**config.mk**
```make
export PLATFORM = asap7
export DESIGN_NAME = mips_instr_loader
export DESIGN_NICKNAME = d
export VERILOG_FILES = /design/src/rtl/mips_isa_pkg.sv /design/src/rtl/mips_instr_pack.sv /design/src/rtl/mips_instr_loader.sv
export SDC_FILE = /design/constraint.sdc
export NUM_CORES = 1
export LEC_CHECK = 0
export BUFFER_PORTS_ARGS = -buffer_cell BUFx2_ASAP7_75t_R
export CORE_UTILIZATION = 25
export CORNER = BC
export CTS_CLUSTER_DIAMETER = 25
export DETAILED_ROUTE_END_ITERATION = 12
export SLEW_MARGIN = 15
export SYNTH_ARGS = -nofsm -noshare
export SYNTH_HDL_FRONTEND = slang
export SYNTH_SLANG_ARGS = --single-unit
export TNS_END_PERCENT = 10
```
**constraint.sdc**
```tcl
# times in ps, capacitances in fF
create_clock -name clock -period 225 [get_ports clock]
set_input_delay 22.5 -clock clock [delete_from_list [all_inputs] [get_ports clock]]
set_output_delay 22.5 -clock clock [all_outputs]
set_load 2 [all_outputs]
```
**src/rtl/mips_isa_pkg.sv**
```systemverilog
// ============================================================================
// Module      : mips_isa_pkg
// Description : Shared MIPS field layout, opcode constants and loader states.
// Revision    : 1.0 - initial release
// ============================================================================
`default_nettype none

package mips_isa_pkg;

    localparam logic [5:0] OP_RTYPE = 6'h00;
    localparam logic [5:0] OP_J     = 6'h02;
    localparam logic [5:0] OP_JAL   = 6'h03;

    localparam int OP_HI     = 31;
    localparam int OP_LO     = 26;
    localparam int RS_HI     = 25;
    localparam int RS_LO     = 21;
    localparam int RT_HI     = 20;
    localparam int RT_LO     = 16;
    localparam int RD_HI     = 15;
    localparam int RD_LO     = 11;
    localparam int SHAMT_HI  = 10;
    localparam int SHAMT_LO  = 6;
    localparam int FUNCT_HI  = 5;
    localparam int FUNCT_LO  = 0;
    localparam int IMM_HI    = 15;
    localparam int IMM_LO    = 0;
    localparam int TARGET_HI = 25;
    localparam int TARGET_LO = 0;

    typedef enum logic [1:0] {
        ST_IDLE = 2'd0,
        ST_ENC  = 2'd1,
        ST_WR   = 2'd2,
        ST_FULL = 2'd3
    } loader_state_t;

    typedef enum logic [1:0] {
        FMT_R = 2'd0,
        FMT_I = 2'd1,
        FMT_J = 2'd2
    } instr_fmt_t;

    typedef struct packed {
        logic [5:0]  opcode;
        logic [4:0]  rs;
        logic [4:0]  rt;
        logic [4:0]  rd;
        logic [4:0]  shamt;
        logic [5:0]  funct;
        logic [15:0] imm;
        logic [25:0] target;
    } instr_fields_t;

    // Anything that is neither R-type nor a jump is treated as I-type.
    function automatic instr_fmt_t opcode_format(input logic [5:0] op);
        instr_fmt_t fmt;
        if (op == OP_RTYPE) begin
            fmt = FMT_R;
        end else if ((op == OP_J) || (op == OP_JAL)) begin
            fmt = FMT_J;
        end else begin
            fmt = FMT_I;
        end
        return fmt;
    endfunction

endpackage

`default_nettype wire

```
**src/rtl/mips_instr_pack.sv**
```systemverilog
// ============================================================================
// Module      : mips_instr_pack
// Description : Combinational encoder from MIPS instruction fields to a word.
// Revision    : 1.0 - initial release
// ============================================================================
`default_nettype none

module mips_instr_pack
    import mips_isa_pkg::*;
(
    input  logic [5:0]  opcode,
    input  logic [4:0]  rs,
    input  logic [4:0]  rt,
    input  logic [4:0]  rd,
    input  logic [4:0]  shamt,
    input  logic [5:0]  funct,
    input  logic [15:0] imm,
    input  logic [25:0] target,
    output logic [31:0] instr
);

    logic [31:0] w_word;

    always_comb begin
        w_word                = '0;
        w_word[OP_HI:OP_LO]   = opcode;
        case (opcode_format(opcode))
            FMT_R: begin
                w_word[RS_HI:RS_LO]       = rs;
                w_word[RT_HI:RT_LO]       = rt;
                w_word[RD_HI:RD_LO]       = rd;
                w_word[SHAMT_HI:SHAMT_LO] = shamt;
                w_word[FUNCT_HI:FUNCT_LO] = funct;
            end
            FMT_J: begin
                w_word[TARGET_HI:TARGET_LO] = target;
            end
            default: begin
                w_word[RS_HI:RS_LO]   = rs;
                w_word[RT_HI:RT_LO]   = rt;
                w_word[IMM_HI:IMM_LO] = imm;
            end
        endcase
    end

    assign instr = w_word;

endmodule

`default_nettype wire

```
**src/rtl/mips_instr_loader.sv**
```systemverilog
// ============================================================================
// Module      : mips_instr_loader
// Description : Accepts instruction field bundles, encodes them and writes the
//               words sequentially into program memory.
// Revision    : 1.0 - initial release
// ============================================================================
`default_nettype none

module mips_instr_loader
    import mips_isa_pkg::*;
#(
    parameter int ADDR_W = 5,
    parameter int DEPTH  = 32
) (
    input  logic              clock,
    input  logic              reset,
    input  logic              load_en,
    input  logic              clear,
    input  logic              in_valid,
    output logic              in_ready,
    input  logic [5:0]        opcode,
    input  logic [4:0]        rs,
    input  logic [4:0]        rt,
    input  logic [4:0]        rd,
    input  logic [4:0]        shamt,
    input  logic [5:0]        funct,
    input  logic [15:0]       imm,
    input  logic [25:0]       target,
    output logic              mem_we,
    output logic [ADDR_W-1:0] mem_addr,
    output logic [31:0]       mem_wdata,
    input  logic              mem_ready,
    output logic [ADDR_W:0]   count,
    output logic              full,
    output logic              done
);

    localparam logic [ADDR_W:0]   c_depth    = (ADDR_W+1)'(DEPTH);
    localparam logic [ADDR_W:0]   c_cnt_one  = (ADDR_W+1)'(1);
    localparam logic [ADDR_W-1:0] c_addr_one = ADDR_W'(1);

    loader_state_t     r_state;
    instr_fields_t     r_fields;
    logic              r_mem_we;
    logic [ADDR_W-1:0] r_addr;
    logic [31:0]       r_wdata;
    logic [ADDR_W:0]   r_count;
    logic              r_full;
    logic              r_done;

    logic [31:0]       w_word;
    logic [ADDR_W:0]   w_count_next;
    logic              w_accept;

    // Gated by reset and clear so nothing can be taken while either is active.
    assign in_ready     = reset & ~clear & load_en & (r_state == ST_IDLE);
    assign w_accept     = in_valid & in_ready;
    assign w_count_next = r_count + c_cnt_one;

    mips_instr_pack u_pack (
        .opcode (r_fields.opcode),
        .rs     (r_fields.rs),
        .rt     (r_fields.rt),
        .rd     (r_fields.rd),
        .shamt  (r_fields.shamt),
        .funct  (r_fields.funct),
        .imm    (r_fields.imm),
        .target (r_fields.target),
        .instr  (w_word)
    );

    always_ff @(posedge clock or negedge reset) begin
        if (!reset) begin
            r_state  <= ST_IDLE;
            r_fields <= '0;
            r_mem_we <= 1'b0;
            r_addr   <= '0;
            r_wdata  <= '0;
            r_count  <= '0;
            r_full   <= 1'b0;
            r_done   <= 1'b0;
        end else begin
            r_done <= 1'b0;
            if (clear) begin
                r_state  <= ST_IDLE;
                r_mem_we <= 1'b0;
                r_addr   <= '0;
                r_count  <= '0;
                r_full   <= 1'b0;
            end else begin
                case (r_state)
                    ST_IDLE: begin
                        if (w_accept) begin
                            r_fields.opcode <= opcode;
                            r_fields.rs     <= rs;
                            r_fields.rt     <= rt;
                            r_fields.rd     <= rd;
                            r_fields.shamt  <= shamt;
                            r_fields.funct  <= funct;
                            r_fields.imm    <= imm;
                            r_fields.target <= target;
                            r_state         <= ST_ENC;
                        end
                    end
                    ST_ENC: begin
                        r_wdata  <= w_word;
                        r_mem_we <= 1'b1;
                        r_state  <= ST_WR;
                    end
                    ST_WR: begin
                        // Address and data stay frozen until memory takes them.
                        if (mem_ready) begin
                            r_mem_we <= 1'b0;
                            r_addr   <= r_addr + c_addr_one;
                            r_count  <= w_count_next;
                            r_done   <= 1'b1;
                            if (w_count_next == c_depth) begin
                                r_full  <= 1'b1;
                                r_state <= ST_FULL;
                            end else begin
                                r_state <= ST_IDLE;
                            end
                        end
                    end
                    ST_FULL: begin
                        r_mem_we <= 1'b0;
                    end
                    default: begin
                        r_state <= ST_IDLE;
                    end
                endcase
            end
        end
    end

    assign mem_we    = r_mem_we;
    assign mem_addr  = r_addr;
    assign mem_wdata = r_wdata;
    assign count     = r_count;
    assign full      = r_full;
    assign done      = r_done;

endmodule

`default_nettype wire

```
[Word-level counts from Yosys, hierarchy flattened]
Cells that the tools add are included.
Storage, ports and cells
  register bits after elaboration: 122
  word-level logic and storage cells: 70
Cells by class
  $add $sub $neg: 2
  equal/unequal tests: 9
  muxes and demuxes: 24
  bitwise gates (word level): 5
  reductions and logical operators: 15
Operator list (count)
  $pmux W26 S2: 1
  $mux W6: 3
  $mux W5: 3
  $eq A6 B2 Y1 const B: 2
  $mux W2: 6
  $mux W1: 9
  $reduce_and A3 Y1: 3
  $reduce_bool A4 Y1: 2
  $add A6 B1 Y6 const B: 1
  $eq A2 B2 Y1 const B: 3
  $eq A6 B6 Y1 const B: 1
  $logic_not A6 Y1: 1
  $ne A3 B3 Y1 const B: 2
  $pmux W2 S3: 1
  $reduce_and A2 Y1: 3
  $reduce_bool A2 Y1: 3
  $add A5 B1 Y5 const B: 1
  $and A1 B1 Y1: 4
  $logic_not A2 Y1: 2
  $pmux W1 S3: 1
  $eq A2 B1 Y1 const B: 1
  $logic_or A1 B1 Y1: 1
  $not A1 Y1: 1

[Logic depth before layout (Yosys ltp)]
Gate-level depths: netlist of run 1.
  depth in word-level cells: 8
  gate-level depth with buffers: 7
  gate-level depth less buffers: 4

[Cells and area by module]
A second synthesis of run 1 with hierarchy kept.
Second synthesis, totals
  cell total of the unflattened synthesis: 608
  area total of the unflattened synthesis: 87.932 sq um
Modules (own cells, without submodules)
  mips_instr_loader: times used 1, cells an instance 540, area an instance 80.598 sq um
  mips_instr_pack: times used 1, cells an instance 68, area an instance 7.334 sq um

[Worst setup path before layout of run 1]
Ideal clock, no wire load.
  kind: register to register
  start point: register r_fields[73] (netlist name)
  end point: register r_wdata[10], in the netlist mem_wdata[10]
  arrival time: 165.8 ps
  required time: 210.1 ps
  slack: 44.3 ps
  cell stages (with the launch flop): 6
  path buffers: 1
  period minus slack after synthesis: 180.7 ps
  cells stage by stage: DFFASRHQNx1 AND4x2 NAND3x1 BUFx3 OAI22x1 AO221x1
On the way
  longest elaborated chain between the ends: 6
  elaborated cells between the ends (all ways): 9
Ends and longest elaborated chain
  $eq A6 B2 Y1: line mips_isa_pkg.sv:60  | end else if ((op == OP_J) || (op == OP_JAL)) begin
  $logic_or A1 B1 Y1: line mips_isa_pkg.sv:60
  $mux W2: line mips_isa_pkg.sv:60
  $mux W2 (*): line mips_isa_pkg.sv:58  | if (op == OP_RTYPE) begin
  $eq A2 B2 Y1 or $logic_not A2 Y1 (tied branches): line mips_instr_pack.sv:27  | case (opcode_format(opcode))
  $pmux W26 S2 (*): line mips_instr_pack.sv:27
  to (signal assigned): line mips_instr_loader.sv:106  | r_wdata <= w_word;
  to (decl): line mips_instr_loader.sv:46  | logic [31:0] r_wdata;
Mark *: on every way between the ends. The rest lies on a longest branch, timed or not.
A chain may end at the register's enable or synchronous reset.

[Worst setup path in the final report of run 1]
  start point: register r_state[0]
  end point: register r_fields[20] (netlist name)
On the way
  longest elaborated chain between the ends: 4
Ends and longest elaborated chain
  from (decl): line mips_instr_loader.sv:42  | loader_state_t r_state;
  from (signal assigned): line mips_instr_loader.sv:74  | r_state <= ST_IDLE;
  from (signal assigned): line mips_instr_loader.sv:85  | r_state <= ST_IDLE;
  from (signal assigned): line mips_instr_loader.sv:102  | r_state <= ST_ENC;
  $logic_not A2 Y1 (*): line mips_instr_loader.sv:56, mips_instr_loader.sv:91
  $and A1 B1 Y1: line mips_instr_loader.sv:56  | assign in_ready = reset & ~clear & load_en & (r_state == ST_IDLE);
  $and A1 B1 Y1: line mips_instr_loader.sv:57  | assign w_accept = in_valid & in_ready;
  $reduce_and A3 Y1 (no line) (*)
Marks and branches as above.

==> results_dict.tcl, run 1 <==
set metrics [dict create \
    fin_nets 1064 \
    drive_gt1_frac 0.496 \
    grt.m2_usage 0.130 \
    wire_per_inst_um 1.79 \
    reg2reg_to "r_fields[20]" \
    ir_worst_vdd_mv 5.05 \
    cts.sinks 122 \
    min_period_over_period 0.909 \
    busiest_layer "M2" \
    io_pins 127 \
    p_per_area_nw_per_um2 22000 \
    drcViolationCount 0 \
    dr_total_vias 6426 \
    syn_area_um2 82.3 \
    synth-seq-cells 122 \
    grt_pass1_wl_um 3130 \
    core_area_um2 322 \
    grt_max_degree 63 \
    synth_top_flop_cell "DFFASRHQNx1" \
    gp_congestion 0.523 \
    ant_nets 0 \
    worst_pin_slew_ps 221 \
    num_rows 66 \
    rr_startpoint "r_state[0]" \
    dr.pass1.iters 3 \
    clock_path_buffers 2 \
    die-area_um2 406 \
    antenna_cells 0 \
    ys_warn_count 1 \
    max_freq_mhz 4890 \
    drt_iter0_drc 193 \
    start_kind "flop" \
    min_path_type "in2async" \
    n_fill_cell 1542 \
    clkTransAtPathRegs_ps 11 \
    fin_skew_ps 4.42 \
    clock_latency_ps 64 \
    final_cells 1128 \
    slew_violations 0 \
    fp.dieW_um 20.1 \
    r2r_setup_slack_ps 21 \
    ys_seq_area_frac 0.562 \
    layout_min_cycle_time_ps 204 \
    avgViaCountPerCell 5.70 \
    die_h_um 20.1 \
    path_class "reg2reg" \
    slew_headroom 0.310 \
    rsz0062_at_grt "false" \
    avgSynthCellArea_um2 0.160 \
    place_inst 885 \
    grt_use_total 0.0611 \
    syn_inst 516 \
    cts_tree "done" \
    h-tree-depth 4 \
    synthArstFlopShare 1.00 \
    status "finished, final reports clean" \
    crit_fanout 20 \
    numCtsBuffers 17 \
    syn_to_final_growth_pct 46.3 \
    critPathArrivalTime_ps 251 \
    rr_worst_depth 6 \
    cp.required_ps 272 \
    portBuffers 126 \
    grt_overflow 0 \
    start_util 0.255 \
    grtUsagem4 0.0209 \
    crit_path_end_kind "flop" \
    setup.worst_path.start "r_state[0]" \
    grtUsagem3 0.125 \
    dpl.hpwl_um 1380 \
    first_global_vias 6335 \
    leakagePower_nw 57.6 \
    synth_cell_types 28 \
    drt_wl_total_um 2020 \
    report.final.setup_viol 0 \
    cap_violations 0 \
    cts_root_buf "BUFx4" \
    tns_ps 0 \
    hold_viol_final 0 \
]
[per-layer routing]
layer  vias to the layer above  share of wire  wire length, um
M7                           -              0                0
M6                           0              0                0
M5                           0          0.046               92
M4                          89          0.068              138
M3                         308           0.50             1020
M2                        3503           0.38              774
M1                        2526              -                -
[metrics by stage]
step	util	power (mW)	worst slack [ps]	cell area [um2]	hold slack [ps]
2_1_floorplan	-	1.42	44.3	87.6	5.60
5_1_grt	0.374	2.73	13.9	120	3.47
3_5_place_dp	0.310	1.58	38.4	99.9	37.7
3_3_place_gp	0.310	1.58	39.8	99.9	37.4
4_1_cts	0.368	2.65	24.4	118	-20.5
6_report	0.374	2.64	20.5	120	3.22
[placed cells by master (no fill, tap or decap)]
cell type and count:
OR5x1 2, BUFx12 4, OR3x1 3, BUFx10 16
OR2x2 1, OAI21x1 4, INVx3 4, XNOR2x2 2
NAND2x2 1, BUFx6f 6, AND4x2 2, OAI22x1 16
BUFx3 17, AND3x1 31, NAND2x1 11, NOR2x1 59
OA21x2 9, AOI211x1 10, AO21x2 50, INVx1 68
TIEHIx1 122, AND2x2 36, BUFx4 1, DFFASRHQNx1 122
AO21x1 28, OA211x2 2, NAND3x1 2, AO221x1 16
OR4x1 6, INVx4 5, BUFx2 338, AOI21x1 2
[where the power goes]
group | switching (mW) | internal [mW]
clock | 0.363 | 0.565
combinational | 0.289 | 0.415
sequential | 0.119 | 0.894
[worst max path at each step]
stage,to,cells past startpoint
after floorplan,mem_wdata[10],5
after global placement,r_fields[70],6
after detailed placement,r_fields[40],5
after CTS,r_fields[71],6
after global routing,r_fields[4],6
final,r_fields[20],6
[cell usage after synthesis, drive strengths merged (3+ instances only)]
| master | count | area share |
|---|---|---|
| INV | 68 | 0.036 |
| AO21 | 78 | 0.092 |
| AOI211 | 10 | 0.021 |
| AND2 | 36 | 0.038 |
| DFFASRHQN | 122 | 0.56 |
| OAI21 | 4 | 0.0057 |
| AND3 | 31 | 0.033 |
| OR3 | 3 | 0.0032 |
| AO221 | 16 | 0.028 |
| BUF | 32 | 0.037 |
| OAI22 | 16 | 0.028 |
| NOR2 | 59 | 0.063 |
| NAND2 | 12 | 0.013 |
| OA21 | 9 | 0.011 |
| OR4 | 6 | 0.0074 |
[sequential cells by signal (all words and copies together), names as in the netlist]
| signal | count |
|---|---|
| full | 1 |
| count | 6 |
| r_state | 2 |
| mem_wdata | 32 |
| mem_we | 1 |
| done | 1 |
| r_fields | 74 |
| mem_addr | 5 |
[logic make-up (layout without fill, tap and decap cells)]
logic type                Yosys count  after routing  synth area share
AOI/OAI and AO/OA                 137            137             0.192
xor gates and xnor gates            2              2           0.00390
and+or+nand+nor                   154            154             0.168
other                               1            122          0.000531
buffers and inverters             100            459            0.0733
DFF                               122            122             0.562
[critical path: stages, from the launching register on]
cell and delay, ps:
DFFASRHQNx1 42, AND3x1 22, AND4x2 32, BUFx3 20, BUFx3 29, AO21x2 23, BUFx2 13
[repair_timing]
item,4_1_cts,5_1_grt
hold buffers,185,27
gates resized for setup,0,0
hold endpoints to repair,140,72
setup buffers,0,0
[layout make-up]
cell class                 instances  area (um2)  area share
clock buffer                      22        4.37      0.0363
timing repair buffer             360        26.9       0.224
sequential                       122        46.2       0.384
tap                              132        3.85      0.0320
multi-input combinational        293        30.0       0.249
tie                              122        5.34      0.0443
clock inverter                     9       0.729     0.00605
inverter                          68        2.97      0.0247
No activity file was read; power rests on OpenSTA's default activity.
==> run 2, diff against run 1 <==
--- a/config.mk
+++ b/config.mk
@@ -5,6 +5,7 @@
 export SDC_FILE = /design/constraint.sdc
 export NUM_CORES = 1
 export LEC_CHECK = 0
+export ABC_AREA = 1
 export BUFFER_PORTS_ARGS = -buffer_cell BUFx2_ASAP7_75t_R
 export CORE_UTILIZATION = 25
 export CORNER = BC
==> constraint.sdc (replaced) <==
# times in ps, capacitances in fF
create_clock -name clock -period 249 [get_ports clock]
set_input_delay 24.9 -clock clock [delete_from_list [all_inputs] [get_ports clock]]
set_output_delay 24.9 -clock clock [all_outputs]
set_load 2 [all_outputs]
==> run 2 against run 1 <==
Against the previous run:
- total power rose by 47%
- critical path depth did not move
- critical endpoint is now r_fields[72]
- routed wire length fell by 0.59%
- utilization fell by 0.95 points
- synthesized cell count rose by 11%
- cell area rose by 5.2%
==> results_dict.tcl, run 2 <==
set metrics [dict create \
    leakagePower_nw 65.0 \
    ant_nets 0 \
    avgSynthCellArea_um2 0.154 \
    syn_to_final_growth_pct 44.2 \
    grt_pass1_wl_um 3250 \
    min_path_type "in2reg" \
    status "finished, final reports clean" \
    core_area_um2 348 \
    final_cells 1211 \
    grt_max_degree 65 \
    grt_use_total 0.0596 \
    path_class "reg2reg" \
    drcViolationCount 0 \
    syn_inst 572 \
    cap_violations 0 \
    clkTransAtPathRegs_ps 11 \
    numCtsBuffers 17 \
    start_util 0.253 \
    synthTopCellsByArea "DFFASRHQNx1 (53%), NAND2x1 (9.8%), OA21x2 (9.8%)" \
    cts_resized 0 \
    ir_worst_vdd_mv 6.55 \
    drive_gt1_frac 0.481 \
    slew_violations 0 \
    clock_latency_ps 63 \
    synth_top_area_frac 0.526 \
    ys_seq_area_frac 0.526 \
    dr_total_vias 6811 \
    critPathArrivalTime_ps 271 \
    dr.pass1.iters 3 \
    antenna_cells 0 \
    drt_wl_total_um 2010 \
    ys_warn_count 1 \
    worst_pin_slew_ps 180 \
    fin_skew_ps 3.50 \
    num_rows 69 \
    layout_min_cycle_time_ps 223 \
    cts_tree "done" \
    dpl.hpwl_um 1380 \
    cts_root_buf "BUFx4" \
    first_global_vias 6602 \
    synth_cell_types 30 \
    finalInstanceArea_um2 127 \
    grt_overflow 0 \
    place_inst 952 \
    fin_nets 1142 \
    clock_path_buffers 2 \
    synth.most_common_cell "DFFASRHQNx1" \
    die-area_um2 431 \
    synth-seq-cells 122 \
    cts.sinks 122 \
    final_common_cell "BUFx2" \
    gp_congestion 0.527 \
    final_cell_mix "BUFx2 (357), DFFASRHQNx1 (122), TIEHIx1 (122)" \
    min_period_over_period 0.896 \
    ys_top_cells_by_count "DFFASRHQNx1 (122), NAND2x1 (98), OA21x2 (84)" \
    io_pins 127 \
    hold_viol_final 0 \
    crit_path_end_kind "flop" \
    postPlaceCellArea_um2 105 \
    crit_fanout 20 \
    rsz0062_at_grt "false" \
    tns_ps 0 \
    avgViaCountPerCell 5.62 \
    report.final.setup_viol 0 \
    portBuffers 126 \
    h-tree-depth 4 \
    start_kind "flop" \
    max_freq_mhz 4480 \
    wire_per_inst_um 1.66 \
    die_h_um 20.8 \
    slew_headroom 0.438 \
    syn_area_um2 87.9 \
    drt_iter0_drc 82 \
    yosysTopAreaCell "DFFASRHQNx1" \
    cp.required_ps 297 \
    largest_reg_flops 74 \
    p_per_area_nw_per_um2 30600 \
    regMostFlops "r_fields" \
    fp.dieW_um 20.8 \
    synthArstFlopShare 1.00 \
    synth_top_flop_cell "DFFASRHQNx1" \
]
## run 2: changes by cell type after synthesis, sizes merged, moves of 28 or more
| cell | change |
|---|---|
| NAND2 | +88 |
| AO21 | -56 |
| OA21 | +75 |
| AOI21 | +30 |
| AND3 | -28 |
| AND2 | -31 |
## run 2: cells by family (layout without fill, tap and decap cells)
| kind of cell | after synthesis | count (layout) | synth area share |
|---|---|---|---|
| compound gates | 157 | 157 | 0.189 |
| xor+xnor | 2 | 2 | 0.00365 |
| buf+inv | 88 | 468 | 0.0710 |
| flops | 122 | 122 | 0.526 |
| other cells | 1 | 122 | 0.000498 |
| simple gates | 202 | 202 | 0.210 |
## run 2: per-layer routing
layer,wire [um],GRT usage
M2,798,0.131
M4,147,0.0244
M6,0,0
M3,979,0.117
M5,81,0.0191
M7,0,0
## run 2: through the flow
step | util | power [mW] | setup slack (ps) | hold WS (ps)
floorplan | - | 2.54 | 67.1 | 8.00
global placement | 0.302 | 2.80 | 44.4 | 39.3
detailed placement | 0.302 | 2.81 | 41.8 | 39.2
CTS | 0.358 | 3.87 | 25.5 | -24.6
global route | 0.364 | 4.03 | 17.5 | 0.815
finish | 0.364 | 3.88 | 26.0 | 4.32
## run 2: final timing paths
check	start	end	slack, ps	depth (start not counted)
worst max register to register	r_state[1]	r_fields[72]	26	6
worst min-delay path	clear	count[3]	4	4
worst min register to register	mem_addr[4]	mem_addr[4]	44	1
min in group asynchronous	reset	r_fields[25]	6	3
max in group asynchronous	reset	r_fields[2]	190	3
worst max-delay path	r_state[1]	r_fields[72]	26	6
## run 2: worst max-delay path: stages, from the launching register on
cell         delay [ps]
DFFASRHQNx1          55
NAND2x2              22
NOR2x2               13
NAND3x2              40
BUFx3                34
OA21x2               19
BUFx2                12
## run 2: final cells by class
| class | count | area, um2 |
|---|---|---|
| repair buffers | 377 | 28.2 |
| fillers | 1665 | 221 |
| multi-input cells | 361 | 35.4 |
| inverters | 61 | 2.74 |
| tie cells | 122 | 5.34 |
| flip-flops and latches | 122 | 46.2 |
| clock buffers | 24 | 4.34 |
| well taps | 138 | 4.02 |
| clock inverters | 6 | 0.467 |
## run 2: power breakdown
part / leakage, nW / internal [mW] / switching [mW]
logic: 45.9 / 0.902 / 0.677
clock network: 4.35 / 0.488 / 0.313
registers: 14.7 / 1.24 / 0.261
## run 2: what timing repair did
action	CTS	global route
hold buffers	198	31
setup buffers	0	0
endpoints found under the hold margin	146	75
==> run 3, diff against run 2 <==
--- a/config.mk
+++ b/config.mk
@@ -7,7 +7,7 @@
 export LEC_CHECK = 0
 export ABC_AREA = 1
 export BUFFER_PORTS_ARGS = -buffer_cell BUFx2_ASAP7_75t_R
-export CORE_UTILIZATION = 25
+export CORE_UTILIZATION = 40
 export CORNER = BC
 export CTS_CLUSTER_DIAMETER = 25
 export DETAILED_ROUTE_END_ITERATION = 12
==> run 3 against run 2 <==
Against the previous run:
- the flow now finishes with violations (hold timing)
- utilization rose by 21 points
- non-clock buffer count fell by 37
- first-iteration DRC count rose by 44%
- total power fell by 4.0%
- sequential cell count did not move
- cell area fell by 3.0%
- critical path depth did not move
- die area fell by 34%
- critical endpoint is now r_fields[1]
- highest routed layer unchanged
==> results_dict.tcl, run 3 (synthesized netlist as in run 2, its figures left out) <==
set metrics [dict create \
    status "finished with violations" \
    violations "hold timing" \
    fin_skew_ps 7.00 \
    rr_startpoint "r_state[0]" \
    reg2reg_to "r_fields[1]" \
    die_h_um 16.8 \
    cp.depth 6 \
    p_per_area_nw_per_um2 30400 \
    postPlaceCellArea_um2 103 \
    start_util 0.408 \
    switchingPower_mw 1.26 \
    start_kind "flop" \
    dr.pass1.iters 3 \
    p_comb_frac 0.384 \
    slew_violations 0 \
    cp_top_family "buffers and inverters" \
    min_period_over_period 0.942 \
    rr_worst_depth 6 \
    leakagePower_nw 61.5 \
    clkTransAtPathRegs_ps 12 \
    postCtsSetupRepairBufs 0 \
    final_common_cell "BUFx2" \
    core_area_um2 216 \
    clock_latency_ps 64 \
    r2r_setup_slack_ps 14 \
    grtUsagem3 0.175 \
    finalInstanceArea_um2 123 \
    max_freq_mhz 4260 \
    portBuffers 126 \
    final_core_util 0.570 \
    syn_to_final_growth_pct 39.8 \
    swShare 0.336 \
    max_stage_delay_ps 58 \
    slew_headroom 0.539 \
    ir_worst_vdd_mv 7.81 \
    dr_total_vias 6618 \
    gp_congestion 0.550 \
    path_cells "INVx1 -> NOR2x2 -> NAND3x2 -> BUFx6f -> OA21x2 -> BUFx2" \
    grt_overflow 0 \
    report.final.setup_viol 0 \
    drt_wl_total_um 1890 \
    numCtsBuffers 17 \
    crit_end "r_fields[1]" \
    cts_resized 0 \
    antenna_cells 0 \
    tns_ps 0 \
    grt_use_total 0.0840 \
    busiest_layer "M2" \
    grt_pass1_wl_um 3110 \
    cts_tree "done" \
    pwr-share-clk 0.212 \
    cp.required_ps 295 \
    ant_nets 0 \
    min_path_type "in2async" \
    p_int_mw 2.48 \
    grtUsagem4 0.0234 \
    worst_pin_slew_ps 148 \
    fin_nets 1105 \
    grt_max_degree 101 \
    crit_fanout 59 \
    holdWs_ps -1.04 \
    cts_root_buf "BUFx4" \
    cap_violations 0 \
    drive_gt1_frac 0.463 \
    ctsHoldBuffers 184 \
    crit_path_top_delay_cell "DFFASRHQNx1" \
    fp.dieW_um 16.8 \
    regMostFlops "r_fields" \
    setup.worst_path.start "r_state[0]" \
    h-tree-depth 4 \
    largest_reg_flops 74 \
    hold_viol_final 2 \
    critPathArrivalTime_ps 281 \
    layout_min_cycle_time_ps 235 \
    cts.sinks 122 \
    pwr-share-seq 0.404 \
    wire_per_inst_um 1.65 \
    die-area_um2 283 \
    critPathBufInv 3 \
    crit_path_end_kind "flop" \
    num_rows 54 \
    avgViaCountPerCell 5.77 \
    grt.m2_usage 0.183 \
    path_class "reg2reg" \
    pre_cts_ws_ps 37.5 \
    dpl.hpwl_um 1260 \
    final_cell_mix "BUFx2 (327), DFFASRHQNx1 (122), TIEHIx1 (122)" \
    drcViolationCount 0 \
    clock_path_buffers 2 \
    drt_iter0_drc 118 \
    io_pins 127 \
    first_global_vias 6679 \
    fin_ws_ps 14.4 \
    rsz0062_at_grt "false" \
]
[run 3: cell types whose count changed in the layout (fill, tap and decap cells not counted), sizes merged]
| cell | delta |
|---|---|
| INV | +7 |
| BUF | -42 |
[run 3: layer usage]
layer,routed length (um),up-vias
M1,-,2596
M2,722,3646
M3,972,287
M4,121,89
M5,78,0
M6,0,0
M7,0,-
[run 3: power by group through the flow]
stage / Clock (mW) / Combinational (mW) / Sequential (mW)
5_1_grt: 0.824 / 1.50 / 1.53
6_report: 0.790 / 1.43 / 1.51
2_1_floorplan: 0 / 1.05 / 1.49
4_1_cts: 0.799 / 1.43 / 1.51
3_5_place_dp: 0 / 1.27 / 1.52
3_3_place_gp: 0 / 1.26 / 1.52
[run 3: metrics by stage]
step	cells	hold WS (ps)	power [mW]
finish	1146	-1.04	3.73
detailed placement	912	39.2	2.80
global route	1146	0.0201	3.86
CTS	1128	0.0198	3.74
global placement	912	38.3	2.78
floorplan	693	8.00	2.54
[run 3: area by class of cell]
| cell class | count | area, um2 |
|---|---|---|
| multi-input combinational | 361 | 35.4 |
| inverter | 61 | 2.74 |
| fill | 1134 | 92.8 |
| timing repair buffer | 340 | 25.2 |
| clock inverter | 13 | 1.12 |
| clock buffer | 19 | 3.72 |
| tap | 108 | 3.15 |
| sequential | 122 | 46.2 |
| tie | 122 | 5.34 |
[run 3: worst min path at each step]
stage          startpoint            to  depth (start not counted)
3_5_place_dp         full          full                          1
3_3_place_gp         full          full                          1
6_report            reset    r_state[0]                          3
2_1_floorplan       reset      count[0]                          0
5_1_grt         target[4]   r_fields[4]                          4
4_1_cts        target[22]  r_fields[22]                          4
[run 3: worst register-to-register path, stage by stage, from the launching register on]
cell and delay (ps):
DFFASRHQNx1 58, INVx1 26, NOR2x2 17, NAND3x2 18, BUFx6f 31, OA21x2 54, BUFx2 13
